===== src/rtl/hazard_pkg.sv =====
// Shared types and widths for the hazard/stall controller.
package hazard_pkg;

    typedef enum logic {
        RUN      = 1'b0,
        MEM_WAIT = 1'b1
    } state_t;

    localparam int REG_IDX_W  = 5;
    localparam int WD_CNT_W   = 16;
    localparam int PERF_CNT_W = 32;

endpackage


===== src/rtl/hazard_ldu_cmp.sv =====
// Combinational load-use comparator: flags an ID source that needs the result of the
// load currently in EX. ZERO_EXCL ignores destination index 0 (hard-wired x0).
module hazard_ldu_cmp
    import hazard_pkg::*;
#(
    parameter bit ZERO_EXCL = 1'b1
) (
    input  logic                 is_load,
    input  logic                 we,
    input  logic [REG_IDX_W-1:0] rd,
    input  logic [REG_IDX_W-1:0] rs1,
    input  logic [REG_IDX_W-1:0] rs2,
    input  logic                 use_rs1,
    input  logic                 use_rs2,
    output logic                 hit
);

    logic rd_live;
    logic src_match;

    assign rd_live   = !ZERO_EXCL || (rd != '0);
    assign src_match = (use_rs1 && (rs1 == rd)) || (use_rs2 && (rs2 == rd));
    assign hit       = is_load && we && rd_live && src_match;

endmodule


===== src/rtl/hazard_ctrl.sv =====
// Pipeline hazard/stall controller: freeze > redirect > load-use > fetch wait.
// Define HAZARD_PERF_CNT_EN to add saturating stall/flush/freeze event counters.
module hazard_ctrl
    import hazard_pkg::*;
#(
    parameter int MEM_TIMEOUT = 256
) (
    input  logic                  clk,
    input  logic                  rst,
    input  logic [REG_IDX_W-1:0]  D_rs1,
    input  logic [REG_IDX_W-1:0]  D_rs2,
    input  logic [REG_IDX_W-1:0]  D_rs1_f,
    input  logic [REG_IDX_W-1:0]  D_rs2_f,
    input  logic                  D_use_rs1,
    input  logic                  D_use_rs2,
    input  logic                  D_use_f,
    input  logic [REG_IDX_W-1:0]  E_rd,
    input  logic [REG_IDX_W-1:0]  E_rd_f,
    input  logic                  E_reg_write_enable,
    input  logic                  E_reg_write_enable_f,
    input  logic                  E_wb_data_sel,
    input  logic                  E_redirect,
    input  logic                  im_ready,
    input  logic                  M_dm_req,
    input  logic                  dm_ready,
    output logic                  pc_stall,
    output logic                  FD_stall,
    output logic                  FD_flush,
    output logic                  DE_stall,
    output logic                  DE_flush,
    output logic                  freeze,
    output logic                  redirect_take,
    output logic                  mem_timeout
`ifdef HAZARD_PERF_CNT_EN
    ,
    output logic [PERF_CNT_W-1:0] perf_stall_cnt,
    output logic [PERF_CNT_W-1:0] perf_flush_cnt,
    output logic [PERF_CNT_W-1:0] perf_freeze_cnt
`endif
);

    localparam logic [WD_CNT_W-1:0] WD_LIMIT = WD_CNT_W'(MEM_TIMEOUT - 1);

    state_t              state_reg, state_next;
    logic                redir_pend_reg, redir_pend_next;
    logic [WD_CNT_W-1:0] wd_cnt_reg, wd_cnt_next;
    logic                wd_hit;
    logic                mem_freeze;
    logic                redir_eff;
    logic                ldu_int, ldu_fp, ldu_any;

    hazard_ldu_cmp #(.ZERO_EXCL(1'b1)) u_ldu_int (
        .is_load (E_wb_data_sel),
        .we      (E_reg_write_enable),
        .rd      (E_rd),
        .rs1     (D_rs1),
        .rs2     (D_rs2),
        .use_rs1 (D_use_rs1),
        .use_rs2 (D_use_rs2),
        .hit     (ldu_int)
    );

    // f0 is an ordinary FP register, so no zero exclusion here.
    hazard_ldu_cmp #(.ZERO_EXCL(1'b0)) u_ldu_fp (
        .is_load (E_wb_data_sel),
        .we      (E_reg_write_enable_f),
        .rd      (E_rd_f),
        .rs1     (D_rs1_f),
        .rs2     (D_rs2_f),
        .use_rs1 (D_use_f),
        .use_rs2 (D_use_f),
        .hit     (ldu_fp)
    );

    assign ldu_any = ldu_int || ldu_fp;

    always_comb begin
        state_next = state_reg;
        mem_freeze = 1'b0;
        case (state_reg)
            RUN: begin
                if (M_dm_req && !dm_ready) begin
                    mem_freeze = 1'b1;
                    state_next = MEM_WAIT;
                end
            end
            MEM_WAIT: begin
                if (dm_ready) state_next = RUN;
                else          mem_freeze = 1'b1;
            end
            default: state_next = RUN;
        endcase
    end

    // A redirect seen while frozen is replayed on the first unfrozen cycle;
    // the frozen EX register still holds the target.
    assign redir_eff       = E_redirect || redir_pend_reg;
    assign redir_pend_next = mem_freeze ? (redir_pend_reg || E_redirect) : 1'b0;

    always_comb begin
        pc_stall      = 1'b0;
        FD_stall      = 1'b0;
        FD_flush      = 1'b0;
        DE_stall      = 1'b0;
        DE_flush      = 1'b0;
        freeze        = 1'b0;
        redirect_take = 1'b0;
        if (!rst) begin
            if (mem_freeze) begin
                freeze = 1'b1;
            end else if (redir_eff) begin
                redirect_take = 1'b1;
                FD_flush      = 1'b1;
                DE_flush      = 1'b1;
            end else if (ldu_any) begin
                pc_stall = 1'b1;
                FD_stall = 1'b1;
                DE_stall = 1'b1;
            end else if (!im_ready) begin
                pc_stall = 1'b1;
                FD_flush = 1'b1;
            end
        end
    end

    always_comb begin
        wd_cnt_next = '0;
        if (state_reg == MEM_WAIT && !dm_ready)
            wd_cnt_next = (wd_cnt_reg == '1) ? wd_cnt_reg : wd_cnt_reg + 1'b1;
    end

    assign wd_hit = (state_reg == MEM_WAIT) && (wd_cnt_reg == WD_LIMIT);

    always_ff @(posedge clk or posedge rst) begin
        if (rst) begin
            state_reg      <= RUN;
            redir_pend_reg <= 1'b0;
            wd_cnt_reg     <= '0;
            mem_timeout    <= 1'b0;
        end else begin
            state_reg      <= state_next;
            redir_pend_reg <= redir_pend_next;
            wd_cnt_reg     <= wd_cnt_next;
            if (wd_hit) mem_timeout <= 1'b1;
        end
    end

`ifdef HAZARD_PERF_CNT_EN
    logic [2:0] perf_ev;
    assign perf_ev = {freeze, DE_flush, DE_stall};

    for (genvar gi = 0; gi < 3; gi++) begin : g_perf
        logic [PERF_CNT_W-1:0] cnt_reg;
        always_ff @(posedge clk or posedge rst) begin
            if (rst)
                cnt_reg <= '0;
            else if (perf_ev[gi] && cnt_reg != '1)
                cnt_reg <= cnt_reg + 1'b1;
        end
    end

    assign perf_stall_cnt  = g_perf[0].cnt_reg;
    assign perf_flush_cnt  = g_perf[1].cnt_reg;
    assign perf_freeze_cnt = g_perf[2].cnt_reg;
`endif

endmodule

===== config.mk =====
export PLATFORM = asap7
export DESIGN_NAME = hazard_ctrl
export DESIGN_NICKNAME = d
export VERILOG_FILES = /design/src/rtl/hazard_pkg.sv /design/src/rtl/hazard_ldu_cmp.sv /design/src/rtl/hazard_ctrl.sv
export SDC_FILE = /design/constraint.sdc
export NUM_CORES = 1
export LEC_CHECK = 0
export BUFFER_PORTS_ARGS = -buffer_cell BUFx2_ASAP7_75t_R
export CAP_MARGIN = 40
export CELL_PAD_IN_SITES_DETAIL_PLACEMENT = 0
export CELL_PAD_IN_SITES_GLOBAL_PLACEMENT = 1
export CORE_MARGIN = 1
export CORE_UTILIZATION = 30
export CORNER = TC
export CTS_CLUSTER_SIZE = 24
export DETAILED_ROUTE_END_ITERATION = 12
export PLACE_DENSITY = 0.76
export SLEW_MARGIN = 20
export SYNTH_ARGS = -nofsm -noshare
export SYNTH_HDL_FRONTEND = slang
export SYNTH_HIERARCHICAL = 1
export SYNTH_MINIMUM_KEEP_SIZE = 0
export SYNTH_SLANG_ARGS = --single-unit
export TNS_END_PERCENT = 30

===== constraint.sdc =====
# times in ps, capacitances in fF
create_clock -name clk -period 547 [get_ports clk]
set_input_delay 82.05 -clock clk [delete_from_list [all_inputs] [get_ports clk]]
set_output_delay 82.05 -clock clk [all_outputs]
set_load 1 [all_outputs]

After elaboration in Yosys (flattened, before gate mapping)
Cells that the tools add are included.

Flip-flop bits (word level): 19. Bits of input ports: 42. Output and inout bits: 8. Word-level logic and storage cells: 55.

Add/subtract/negate cells: 1. Equality and inequality tests: 7. Multiplexer cells: 24. Bitwise operators: 1. Reductions and logical operators: 18.

Operators with widths (number): 16-bit 2-to-1 mux (2); 1-bit 2-to-1 mux (21); 5-bit equality test (4); 16-bit by 1-bit adder with 16-bit output, second input constant (1); 16-bit equality test, second input constant (1); 16-bit by 8-bit equality test with 1-bit output, second input constant (1); 1-bit logical AND (12); 5-bit nonzero test (1); 1-bit logical OR (4); 2-bit inequality test, second input constant (1); 1-bit case mux with 2 select lines (1); 1-bit logical NOT (1); 1-bit inverter (1).

Longest topological paths before layout
Gate-level depths: netlist (run 1).

Word-level depth: 9. Depth in mapped cells: 6. Mapped depth without buffers: 6.

Modules after synthesis
The synthesis (run 1) kept the hierarchy.

Modules (own cells, without submodules): hazard_ctrl (times used 1, cells each 120, area each 16.505 sq um, sequential area each 7.203 sq um); hazard_ldu_cmp (u_ldu_int) (times used 1, cells each 17, area each 2.304 sq um, sequential area each 0.000 sq um); hazard_ldu_cmp (u_ldu_fp) (times used 1, cells each 15, area each 2.202 sq um, sequential area each 0.000 sq um).

Worst setup path after synthesis (run 1)
OpenSTA, ideal clock, no wires.

Kind: in2out. From: input port rst. To: output port FD_stall. Data arrival time: 242.3 ps. Data required time: 465.0 ps. Slack: 222.6 ps. Cell stages on the path: 4. Buffers on the path: 1. Path through: INVx1 AND2x2 OA211x2 BUFx2.

Longest elaborated chain between the ends: 1.

Ends and longest elaborated chain: start, declared (RTL line hazard_ctrl.sv:9) `input logic rst,`; 1-bit 2-to-1 mux; end, declared (RTL line hazard_ctrl.sv:27) `output logic FD_stall,`.

Every way passes these cells.

Worst setup path in the final report (run 1)
From: input port E_rd[3]. To: output port pc_stall.

Longest elaborated chain between the ends: 9. Elaborated cells between the ends (all ways): 13. Those cells by class: eq/ne (2); mux (4); reduce/logical (7).

Ends and longest elaborated chain: start, declared (RTL line hazard_ctrl.sv:17) `input logic [REG_IDX_W-1:0] E_rd,`; 5-bit equality test (RTL line hazard_ldu_cmp.sv:22) `assign src_match = (use_rs1 && (rs1 == rd)) || (use_rs2 && (rs2 == rd));`; 1-bit logical AND (RTL line hazard_ldu_cmp.sv:22); 1-bit logical OR (RTL line hazard_ldu_cmp.sv:22); 1-bit logical AND (*) (RTL line hazard_ldu_cmp.sv:23) `assign hit = is_load && we && rd_live && src_match;`; via ldu_int (RTL line hazard_ctrl.sv:50) `logic ldu_int, ldu_fp, ldu_any;`; 1-bit logical OR (*) (RTL line hazard_ctrl.sv:75) `assign ldu_any = ldu_int || ldu_fp;`; 1-bit 2-to-1 mux (*) (RTL line hazard_ctrl.sv:115) `end else if (ldu_any) begin`; 1-bit 2-to-1 mux (*) (RTL line hazard_ctrl.sv:111) `end else if (redir_eff) begin`; 1-bit 2-to-1 mux (*) (RTL line hazard_ctrl.sv:109) `if (mem_freeze) begin`; 1-bit 2-to-1 mux (*) (RTL line hazard_ctrl.sv:108) `if (!rst) begin`; end, declared (RTL line hazard_ctrl.sv:26) `output logic pc_stall,`.

Mark *: on every way through the listed nets, which the timed path passes. The rest lies on a longest branch.

==> reports/summary.txt, run 1 <==
Fin crit share = 64.14%
Gr ovfl total = 0
Register area = 7.203 um^2
Multi-input gate area = 12.47 um^2
Ratio of cells with drive above 1 in the final layout = 43.84%
Skew final = 4.026 ps
Dpl ws = 194.2 ps
Drt first pass iters = 3
CP Max Fanout = 3
Worst-path cell chain = BUFx2 -> XNOR2x2 -> AND4x1 -> AND3x1 -> OA21x2 -> OR3x1 -> AND3x1 -> BUFx2
CTS tree = built
CTS buffer count = 3
Slew margin rel. = 69.88%
Outcome = finished clean
Logic pwr share = 31.8%
DP HPWL = 334.5 um
Fin. max-slew vios = 0
Yosys reg bits = 19
Latest clock arrival within the worst-skew pair = 46 ps
Setup-failing EPs final = 0
Critical path class = input pin to output pin
Sequential power share = 36.7%
Most frequent cells in the layout = 53 x BUFx2, 19 x DFFASRHQNx1, 19 x TIEHIx1
Reg2reg start = wd_cnt_reg[0]
Simple-Gate Fraction of Synth Area = 28.80%
DR DRC count = 0
Largest family of logic cells by synthesized area = simple AND/OR/NAND/NOR gates
ANT nets after route = 0
Synthesized area = 21.01 um^2
Rows = 30
FMAX = 2850 MHz
RSZ-0062 raised after global routing = no
Setup TNS after final layout = 0 ps
Seq/Total Area, Yosys = 34.28%
Detailed-route wire length per cell = 1.430 um
P per Cell Area = 2406 nW/um^2
Warnings, synthesis = 34
Root buffer cell = BUFx2
Final hold violations = 0
Reg2Reg Depth = 4
Worst EP arrival = 269 ps
Mapped Cells = 152
Number of port buffers = 49
Layout area overhead = 28.45%
Final-stage net count = 262
Least-Margin Pin Slew = 96.38 ps
Sw Pwr = 0.02224 mW
Adder-Cell Fraction of Synth Area = 0%
Compound-gate portion of the synthesized area = 14.92%
Setup crit end kind = output pin
Xor-xnor portion of the synthesized cell area = 15.61%
Vias in the first global route = 1599
Die area = 107.5 um^2
Unique cell type count in the Yosys netlist = 29
CP startpoint kind = input pin
Routability Congestion = 0.5489
Final wirelength = 399 um
Clock buffer depth = 2
Commonest non-fill, non-tap cell in the layout = BUFx2
Die Span X = 10.37 um
First-pass GRT wire length = 679 um
I/O pins = 50
Filler cells = 366
Switch share = 34.26%
Core area = 67.36 um^2
Worst hold path class = input pin to async pin
Max Cap Viol = 0
Initial core utilization = 31.19%
DP Cell Count = 275
CP max-delay cell = AND4x1
Cell Area, Placed = 26.70 um^2
Via-per-instance ratio = 5.552
Internal Power = 0.04266 mW
Kind of cell adding the most delay to the critical path = simple AND/OR/NAND/NOR gates
Max reg flops = 16
Pleak = 18.86 nW
Total of cells resized after clock tree synthesis = 0
Die Y = 10.37 um
Maximum level of the CTS H-tree = 1
Non-filler cells, final = 279
Drt initial violations = 10
Vias after detailed routing = 1549
Worst-path clk slew = 34 ps
Worst VDD drop = 0.5731 mV
Buf/Inv on CP = 2
Pin count of the biggest net entering global routing = 23
Avg Synthesized Cell Area = 0.1382 um^2
Reg2reg setup slack = 254 ps
Sink Count = 19
Largest stage delay, worst path = 30 ps
Post-CTS Hold Buffers = 0
Gr usage total = 4.754%
Design area = 26.99 um^2
Setup ws final = 196.1 ps
Reg2reg end = wd_cnt_reg[12]
Clock Power Share = 31.5%
Post-CTS Setup Bufs = 0
Diode count = 0
Tmin final = 350.9 ps
Required time worst endpoint = 465 ps
-- power by group through the flow --
| stage | logic, mW | registers [mW] | clock network (mW) |
|---|---|---|---|
| 6_report | 0.0206 | 0.0238 | 0.0205 |
| 4_1_cts | 0.0208 | 0.0238 | 0.0209 |
| 3_3_place_gp | 0.0207 | 0.0247 | 0 |
| 3_5_place_dp | 0.0207 | 0.0247 | 0 |
| 5_1_grt | 0.0218 | 0.0239 | 0.0218 |
| 2_1_floorplan | 0.0129 | 0.0246 | 0 |
-- worst max path at each step --
| stage | from | to | slack (ps) | cells past startpoint |
|---|---|---|---|---|
| after floorplan | rst | FD_stall | 223 | 4 |
| after global placement | E_rd[3] | pc_stall | 196 | 8 |
| after detailed placement | E_rd[3] | pc_stall | 194 | 8 |
| after CTS | E_rd[3] | pc_stall | 194 | 8 |
| after global routing | E_rd[3] | pc_stall | 191 | 8 |
| final | E_rd[3] | pc_stall | 196 | 8 |
-- tightest hold or removal path, delay by kind of cell --
family   cells  cell delay, ps
buf+inv      3              55
-- cell type report --
| type | count | share of cell area, % |
|---|---|---|
| inverters | 18 | 2.917 |
| well taps | 60 | 6.483 |
| repair buffers | 50 | 13.56 |
| multi-input cells | 109 | 46.19 |
| flip-flops and latches | 19 | 26.69 |
| tie cells | 19 | 3.079 |
| clock buffers | 4 | 1.080 |
-- synthesized netlist by cell type --
| master | n | area (um^2) |
|---|---|---|
| OR3x2 | 1 | 0.1021 |
| AND4x1 | 7 | 0.7144 |
| NOR2x1 | 8 | 0.6998 |
| OR2x6 | 1 | 0.1750 |
| OAI21x1 | 2 | 0.2333 |
| OR4x2 | 2 | 0.2333 |
| AOI211x1 | 1 | 0.1750 |
| AO32x2 | 1 | 0.1312 |
| AO31x2 | 1 | 0.2333 |
| NAND2x1 | 1 | 0.08748 |
| XNOR2x1 | 5 | 0.8748 |
| XNOR2x2 | 15 | 2.406 |
| AND2x2 | 6 | 0.5249 |
| OA21x2 | 6 | 0.6124 |
| OR4x1 | 6 | 0.6124 |
| OR2x2 | 3 | 0.2624 |
| BUFx2 | 3 | 0.2187 |
| AOI21x1 | 5 | 0.5832 |
| OR3x1 | 7 | 0.6124 |
| OA211x2 | 4 | 0.4666 |
| TIEHIx1 | 1 | 0.04374 |
| DFFASRHQNx1 | 19 | 7.203 |
| NOR3x1 | 4 | 0.6415 |
| INVx1 | 18 | 0.7873 |
| AO21x1 | 8 | 0.6998 |
| OR5x2 | 1 | 0.1312 |
| AND3x1 | 13 | 1.137 |
| BUFx6f | 2 | 0.2916 |
| OR2x4 | 1 | 0.1166 |
-- logic make-up (layout without fill, tap and decap cells) --
kind of cell / Yosys count / after routing
compound gates: 28 / 28
xor+xnor: 20 / 20
buf+inv: 23 / 72
flops: 19 / 19
other cells: 1 / 19
simple gates: 61 / 61
-- stage by stage --
stage / power [mW] / hold slack (ps) / utilization, %
2_1_floorplan: 0.03758 / 59.35 / -
3_3_place_gp: 0.04545 / 62.45 / 39.63
3_5_place_dp: 0.04544 / 62.40 / 39.63
4_1_cts: 0.06552 / 57.49 / 40.06
5_1_grt: 0.06746 / 56.89 / 40.06
6_report: 0.06493 / 54.55 / 40.06
-- routing by layer --
| metal | up-vias | wire length, um | share of wire, % | GRT usage [%] |
|---|---|---|---|---|
| M5 | 0 | 33 | 8.3 | 2.863 |
| M1 | 631 | - | - | - |
| M7 | - | 0 | 0 | 0 |
| M4 | 31 | 35 | 8.8 | 2.269 |
| M2 | 814 | 154 | 39 | 10.21 |
| M3 | 73 | 175 | 44 | 8.250 |
| M6 | 0 | 0 | 0 | 0 |
Note: power is estimated with default switching activity, not from simulation.
==> run 2: changes to the inputs <==
--- a/config.mk
+++ b/config.mk
@@ -14,7 +14,7 @@
 export CORNER = TC
 export CTS_CLUSTER_SIZE = 24
 export DETAILED_ROUTE_END_ITERATION = 12
-export PLACE_DENSITY = 0.76
+export PLACE_DENSITY = 0.78
 export SLEW_MARGIN = 20
 export SYNTH_ARGS = -nofsm -noshare
 export SYNTH_HDL_FRONTEND = slang
==> constraint.sdc (replaced) <==
# times in ps, capacitances in fF
create_clock -name clk -period 300 [get_ports clk]
set_input_delay 45 -clock clk [delete_from_list [all_inputs] [get_ports clk]]
set_output_delay 45 -clock clk [all_outputs]
set_load 1 [all_outputs]
==> reports/summary.txt, run 2 (synthesized netlist as in run 1, its figures left out) <==
Die area = 107.5 um^2 (unchanged)
M4 Wirelength = 37 um (was 35 um)
Critical path class = register to output pin (was input pin to output pin)
Vias after detailed routing = 1616 (was 1549)
CTS buffer count = 3 (unchanged)
DP HPWL = 359.6 um (was 334.5 um)
Max Cap Viol = 0 (unchanged)
Core area = 67.36 um^2 (unchanged)
Vias in the first global route = 1605 (was 1599)
I/O pins = 50 (unchanged)
Pin count of the biggest net entering global routing = 22 (was 23)
Max reg flops = 16 (unchanged)
Ratio of cells with drive above 1 in the final layout = 45.81% (was 43.84%)
Reg2reg start = wd_cnt_reg[6] (was wd_cnt_reg[0])
Largest stage delay, worst path = 72 ps (was 30 ps)
P per Cell Area = 4290 nW/um^2 (was 2406 nW/um^2)
Worst EP arrival = 245 ps (was 269 ps)
Reg2Reg Depth = 4 (unchanged)
Slew margin rel. = 73.33% (was 69.88%)
Rows = 30 (unchanged)
Via-per-instance ratio = 5.631 (was 5.552)
CP startpoint kind = register (was input pin)
Worst VDD drop = 1.368 mV (was 0.5731 mV)
Setup-failing EPs final = 0 (unchanged)
Drt initial violations = 52 (was 10)
Most frequent cells in the layout = 53 x BUFx2, 19 x DFFASRHQNx1, 19 x TIEHIx1 (unchanged)
Sink Count = 19 (unchanged)
FMAX = 3442 MHz
Buf/Inv on CP = 1 (was 2)
M3 WL = 195 um (was 175 um)
Initial core utilization = 31.19% (unchanged)
Wire length on M2 = 154 um (unchanged)
Final wirelength = 428 um (was 399 um)
Final hold violations = 0 (unchanged)
Crit. path cell count = 4 (was 8)
Filler cells = 346 (was 366)
Die Y = 10.37 um (unchanged)
Skew final = 3.928 ps (was 4.026 ps)
CTS tree = built (unchanged)
Commonest non-fill, non-tap cell in the layout = BUFx2 (unchanged)
Gr ovfl total = 0 (unchanged)
Outcome = finished clean (unchanged)
Post-CTS Hold Buffers = 0 (unchanged)
Layout area overhead = 32.06% (was 28.45%)
Fin. max-slew vios = 0 (unchanged)
Routability Congestion = 0.5558 (was 0.5489)
Worst-path clk slew = 33 ps (was 34 ps)
Pleak = 20.49 nW (was 18.86 nW)
Worst hold path class = input pin to async pin (unchanged)
Detailed-route wire length per cell = 1.491 um (was 1.430 um)
Fin util = 41.19% (was 40.06%)
Final-stage net count = 270 (was 262)
Tmin final = 290.5 ps
Setup crit end kind = output pin (unchanged)
First-pass GRT wire length = 698 um (was 679 um)
Number of port buffers = 49 (unchanged)
Setup TNS after final layout = 0 ps (unchanged)
DR DRC count = 0 (unchanged)
Worst-path cell chain = AO21x1 -> AND2x2 -> OA211x2 -> BUFx2 (was BUFx2 -> XNOR2x2 -> AND4x1 -> AND3x1 -> OA21x2 -> OR3x1 -> AND3x1 -> BUFx2)
Gr usage total = 5.009% (was 4.754%)
CP Max Fanout = 4 (was 3)
Die Span X = 10.37 um (unchanged)
Critical path launch point = state_reg (was E_rd[3])
Latest clock arrival within the worst-skew pair = 47 ps (was 46 ps)
Drt first pass iters = 3 (unchanged)
Maximum level of the CTS H-tree = 1 (unchanged)
RSZ-0062 raised after global routing = no (unchanged)
Diode count = 0 (unchanged)
Required time worst endpoint = 255 ps (was 465 ps)
ANT nets after route = 0 (unchanged)
Clock buffer depth = 2 (unchanged)
Root buffer cell = BUFx2 (unchanged)
Fin crit share = 96.83%
CP max-delay cell = DFFASRHQNx1 (was AND4x1)
Kind of cell adding the most delay to the critical path = compound AO/OA/AOI/OAI gates (was simple AND/OR/NAND/NOR gates)
Least-Margin Pin Slew = 85.36 ps (was 96.38 ps)
==> run 2: cell count changes in the layout (fill, tap and decap cells not counted), sizes merged <==
cell  before  now
BUF       54   62
==> run 2: final timing paths <==
check	end	slack, ps
worst min register to register	wd_cnt_reg[11]	60
min in group clk	state_reg	29
max in group asynchronous	wd_cnt_reg[11]	262
worst max register to register	wd_cnt_reg[9]	31
worst max-delay path	DE_stall	10
worst min-delay path	state_reg	17
==> run 2: repair_timing <==
| action | CTS | global route |
|---|---|---|
| setup endpoints to repair | 0 | 2 |
| gates resized for setup | 0 | 0 |
| setup buffers | 0 | 1 |
==> run 2: stage by stage <==
step                power [mW]  area, um^2  hold slack, ps  worst slack (ps)  instances
detailed placement     0.08350       27.37           62.34             22.45        282
finish                  0.1190       27.75           16.69             9.506        287
global route            0.1234       27.75           15.74             1.010        287
global placement       0.08328       27.37           63.09             23.99        282
CTS                     0.1194       27.66           16.49             2.452        286
floorplan              0.06850       21.80           59.35             42.69        170
==> run 2: worst register-to-register path, stage by stage, from the launching register on <==
cell         delay (ps)
DFFASRHQNx1          78
OR4x2                65
OR4x1                61
AO21x1               34
AOI21x1              14
==> run 2: layout make-up <==
class	instances	area [um^2]	area share, %
Clock buffer	4	0.2916	1.051
Inverter	18	0.7873	2.838
Multi-Input combinational cell	109	12.47	44.93
Sequential cell	19	7.203	25.96
Tap cell	60	1.750	6.306
Tie cell	19	0.8311	2.995
Timing Repair Buffer	58	4.418	15.92
==> run 2: layer usage <==
layer,part of all wire [%],up-vias,global-route usage (%)
M1,-,650,-
M7,0,-,0
M5,9.3,0,3.559
M3,46,90,8.992
M4,8.6,37,2.157
M6,0,0,0
M2,36,839,10.14
==> run 2: where the power goes <==
group          total [mW]  internal (mW)  switching [mW]  leakage [nW]
Sequential         0.0431         0.0426        0.000547          2.72
Clock              0.0368         0.0136          0.0231         0.273
Combinational      0.0391         0.0224          0.0167          17.5
==> run 3: changes to the inputs <==
==> constraint.sdc (replaced) <==
# times in ps, capacitances in fF
create_clock -name clk -period 300 [get_ports clk]
set_input_delay 45 -clock clk [delete_from_list [all_inputs] [get_ports clk]]
set_output_delay 45 -clock clk [all_outputs]
set_load 10 [all_outputs]
==> reports/summary.txt, run 3 (synthesized netlist as in run 1, its figures left out) <==
Fin util = 41.21% (was 41.19%)
CP max-delay cell = DFFASRHQNx1 (unchanged)
Reg2reg start = wd_cnt_reg[6] (unchanged)
Layout area overhead = 32.13% (was 32.06%)
Non-filler cells, final = 287 (unchanged)
Setup ws final = 1.718 ps (was 9.506 ps)
Filler cells = 357 (was 346)
Outcome = finished clean (unchanged)
Core area = 67.36 um^2 (unchanged)
Commonest non-fill, non-tap cell in the layout = BUFx2 (unchanged)
Switch share = 35.87% (was 33.96%)
Clock Power Share = 29.5% (was 30.9%)
Vias in the first global route = 1633 (was 1605)
DP Cell Count = 282 (unchanged)
Die area = 107.5 um^2 (unchanged)
Die Y = 10.37 um (unchanged)
Logic pwr share = 35.4% (was 32.9%)
Post-CTS Hold Buffers = 0 (unchanged)
Critical path class = register to output pin (unchanged)
Worst-path clk slew = 32 ps (was 33 ps)
Setup crit end kind = output pin (unchanged)
Tmin final = 298.3 ps (was 290.5 ps)
P per Cell Area = 4424 nW/um^2 (was 4290 nW/um^2)
RSZ-0062 raised after global routing = yes (was no)
Design area = 27.76 um^2 (was 27.75 um^2)
Cell Area, Placed = 27.37 um^2 (unchanged)
Final wirelength = 425 um (was 428 um)
Sw Pwr = 0.04405 mW (was 0.04043 mW)
DR DRC count = 0 (unchanged)
Skew final = 3.554 ps (was 3.928 ps)
Number of port buffers = 49 (unchanged)
Reg2reg end = wd_cnt_reg[9] (unchanged)
Slew margin rel. = 73.56% (was 73.33%)
Least-Margin Pin Slew = 84.62 ps (was 85.36 ps)
Reg2reg setup slack = 31 ps (about the same)
Root buffer cell = BUFx2 (unchanged)
Diode count = 0 (unchanged)
ANT nets after route = 0 (unchanged)
Ratio of cells with drive above 1 in the final layout = 45.81% (unchanged)
CTS buffer count = 3 (unchanged)
Fin. max-slew vios = 0 (unchanged)
Vias after detailed routing = 1619 (was 1616)
Required time worst endpoint = 255 ps (about the same)
Sink Count = 19 (unchanged)
Detailed-route wire length per cell = 1.481 um (was 1.491 um)
FMAX = 3353 MHz (was 3442 MHz)
Latest clock arrival within the worst-skew pair = 45 ps (was 47 ps)
Worst EP arrival = 253 ps (was 245 ps)
Pin count of the biggest net entering global routing = 22 (unchanged)
Reg2Reg Depth = 4 (unchanged)
Maximum level of the CTS H-tree = 1 (unchanged)
Setup TNS after final layout = 0 ps (unchanged)
Drt first pass iters = 3 (unchanged)
Die Span X = 10.37 um (unchanged)
Sequential power share = 35.0% (was 36.2%)
Max Cap Viol = 0 (unchanged)
Routability Congestion = 0.5554 (was 0.5558)
GR Util M3 = 8.907% (was 8.992%)
Pleak = 20.55 nW (was 20.49 nW)
Final-stage net count = 270 (unchanged)
Grt peak-use layer = M2 (unchanged)
Via-per-instance ratio = 5.641 (was 5.631)
Most frequent cells in the layout = 52 x BUFx2, 19 x DFFASRHQNx1, 19 x TIEHIx1 (was 53 x BUFx2, 19 x DFFASRHQNx1, 19 x TIEHIx1)
Dpl ws = 3.615 ps (was 22.45 ps)
Tot Pwr = 0.1228 mW (was 0.1190 mW)
WHS = 16.33 ps (was 16.69 ps)
First-pass GRT wire length = 709 um (was 698 um)
Initial core utilization = 31.19% (unchanged)
CP startpoint kind = register (unchanged)
Worst-path cell chain = AO21x1 -> AND2x2 -> OA211x2 -> BUFx2 (unchanged)
Gr usage total = 5.068% (was 5.009%)
Internal Power = 0.07873 mW (was 0.07858 mW)
I/O pins = 50 (unchanged)
Fin crit share = 99.43% (was 96.83%)
DP HPWL = 360.5 um (was 359.6 um)
Final hold violations = 0 (unchanged)
Gr ovfl total = 0 (unchanged)
Max reg flops = 16 (unchanged)
Largest stage delay, worst path = 65 ps (was 72 ps)
Setup-failing EPs final = 0 (unchanged)
M4 usage = 2.306% (was 2.157%)
CTS tree = built (unchanged)
Global-route track usage on M2 = 10.58% (was 10.14%)
Clock buffer depth = 2 (unchanged)
Rows = 30 (unchanged)
Drt initial violations = 23 (was 52)
CP Max Fanout = 4 (unchanged)
Worst hold path class = input pin to async pin (unchanged)
Worst VDD drop = 1.174 mV (was 1.368 mV)
run 3: cell types whose count changed in the layout (fill, tap and decap cells not counted):
cell	before	now
BUFx3	8	9
BUFx2	53	52
run 3: repair_timing:
item | in CTS | in global routing
setup buffers | 1 | 0
endpoints found under the setup margin | 2 | 3
resized for setup | 0 | 1
run 3: area by class of cell:
type	instances	area, um^2	share of cell area [%]
Inverter	18	0.7873	2.836
Tie cell	19	0.8311	2.994
Clock buffer	4	0.2916	1.050
Tap cell	60	1.750	6.303
Timing Repair Buffer	58	4.432	15.97
Multi-Input combinational cell	109	12.47	44.91
Sequential cell	19	7.203	25.95
run 3: worst max path at each step:
stage / end / slack (ps) / depth (start not counted) / startpoint
after global placement: pc_stall / 5 / 8 / E_rd[3]
after CTS: DE_stall / 2 / 4 / state_reg
after global routing: DE_stall / -6 / 4 / state_reg
final: DE_stall / 2 / 4 / state_reg
after detailed placement: pc_stall / 4 / 8 / E_rd[4]
after floorplan: redirect_take / 3 / 4 / rst
run 3: layer usage:
| layer | up-vias | wire, um |
|---|---|---|
| M7 | - | 0 |
| M2 | 849 | 153 |
| M5 | 0 | 41 |
| M3 | 86 | 193 |
| M6 | 0 | 0 |
| M4 | 34 | 37 |
| M1 | 650 | - |
run 3: critical path: cells and delay by family (launching register included):
family,cells,cell delay [ps]
DFF,1,65
and+or+nand+nor,1,28
buffers and inverters,1,37
AOI/OAI and AO/OA,2,76
run 3: power groups by stage:
| stage | registers (mW) | logic (mW) | clock network [mW] |
|---|---|---|---|
| 3_3_place_gp | 0.0447 | 0.0429 | 0 |
| 4_1_cts | 0.0430 | 0.0437 | 0.0368 |
| 6_report | 0.0430 | 0.0435 | 0.0362 |
| 5_1_grt | 0.0430 | 0.0456 | 0.0389 |
| 3_5_place_dp | 0.0447 | 0.0431 | 0 |
| 2_1_floorplan | 0.0449 | 0.0279 | 0 |
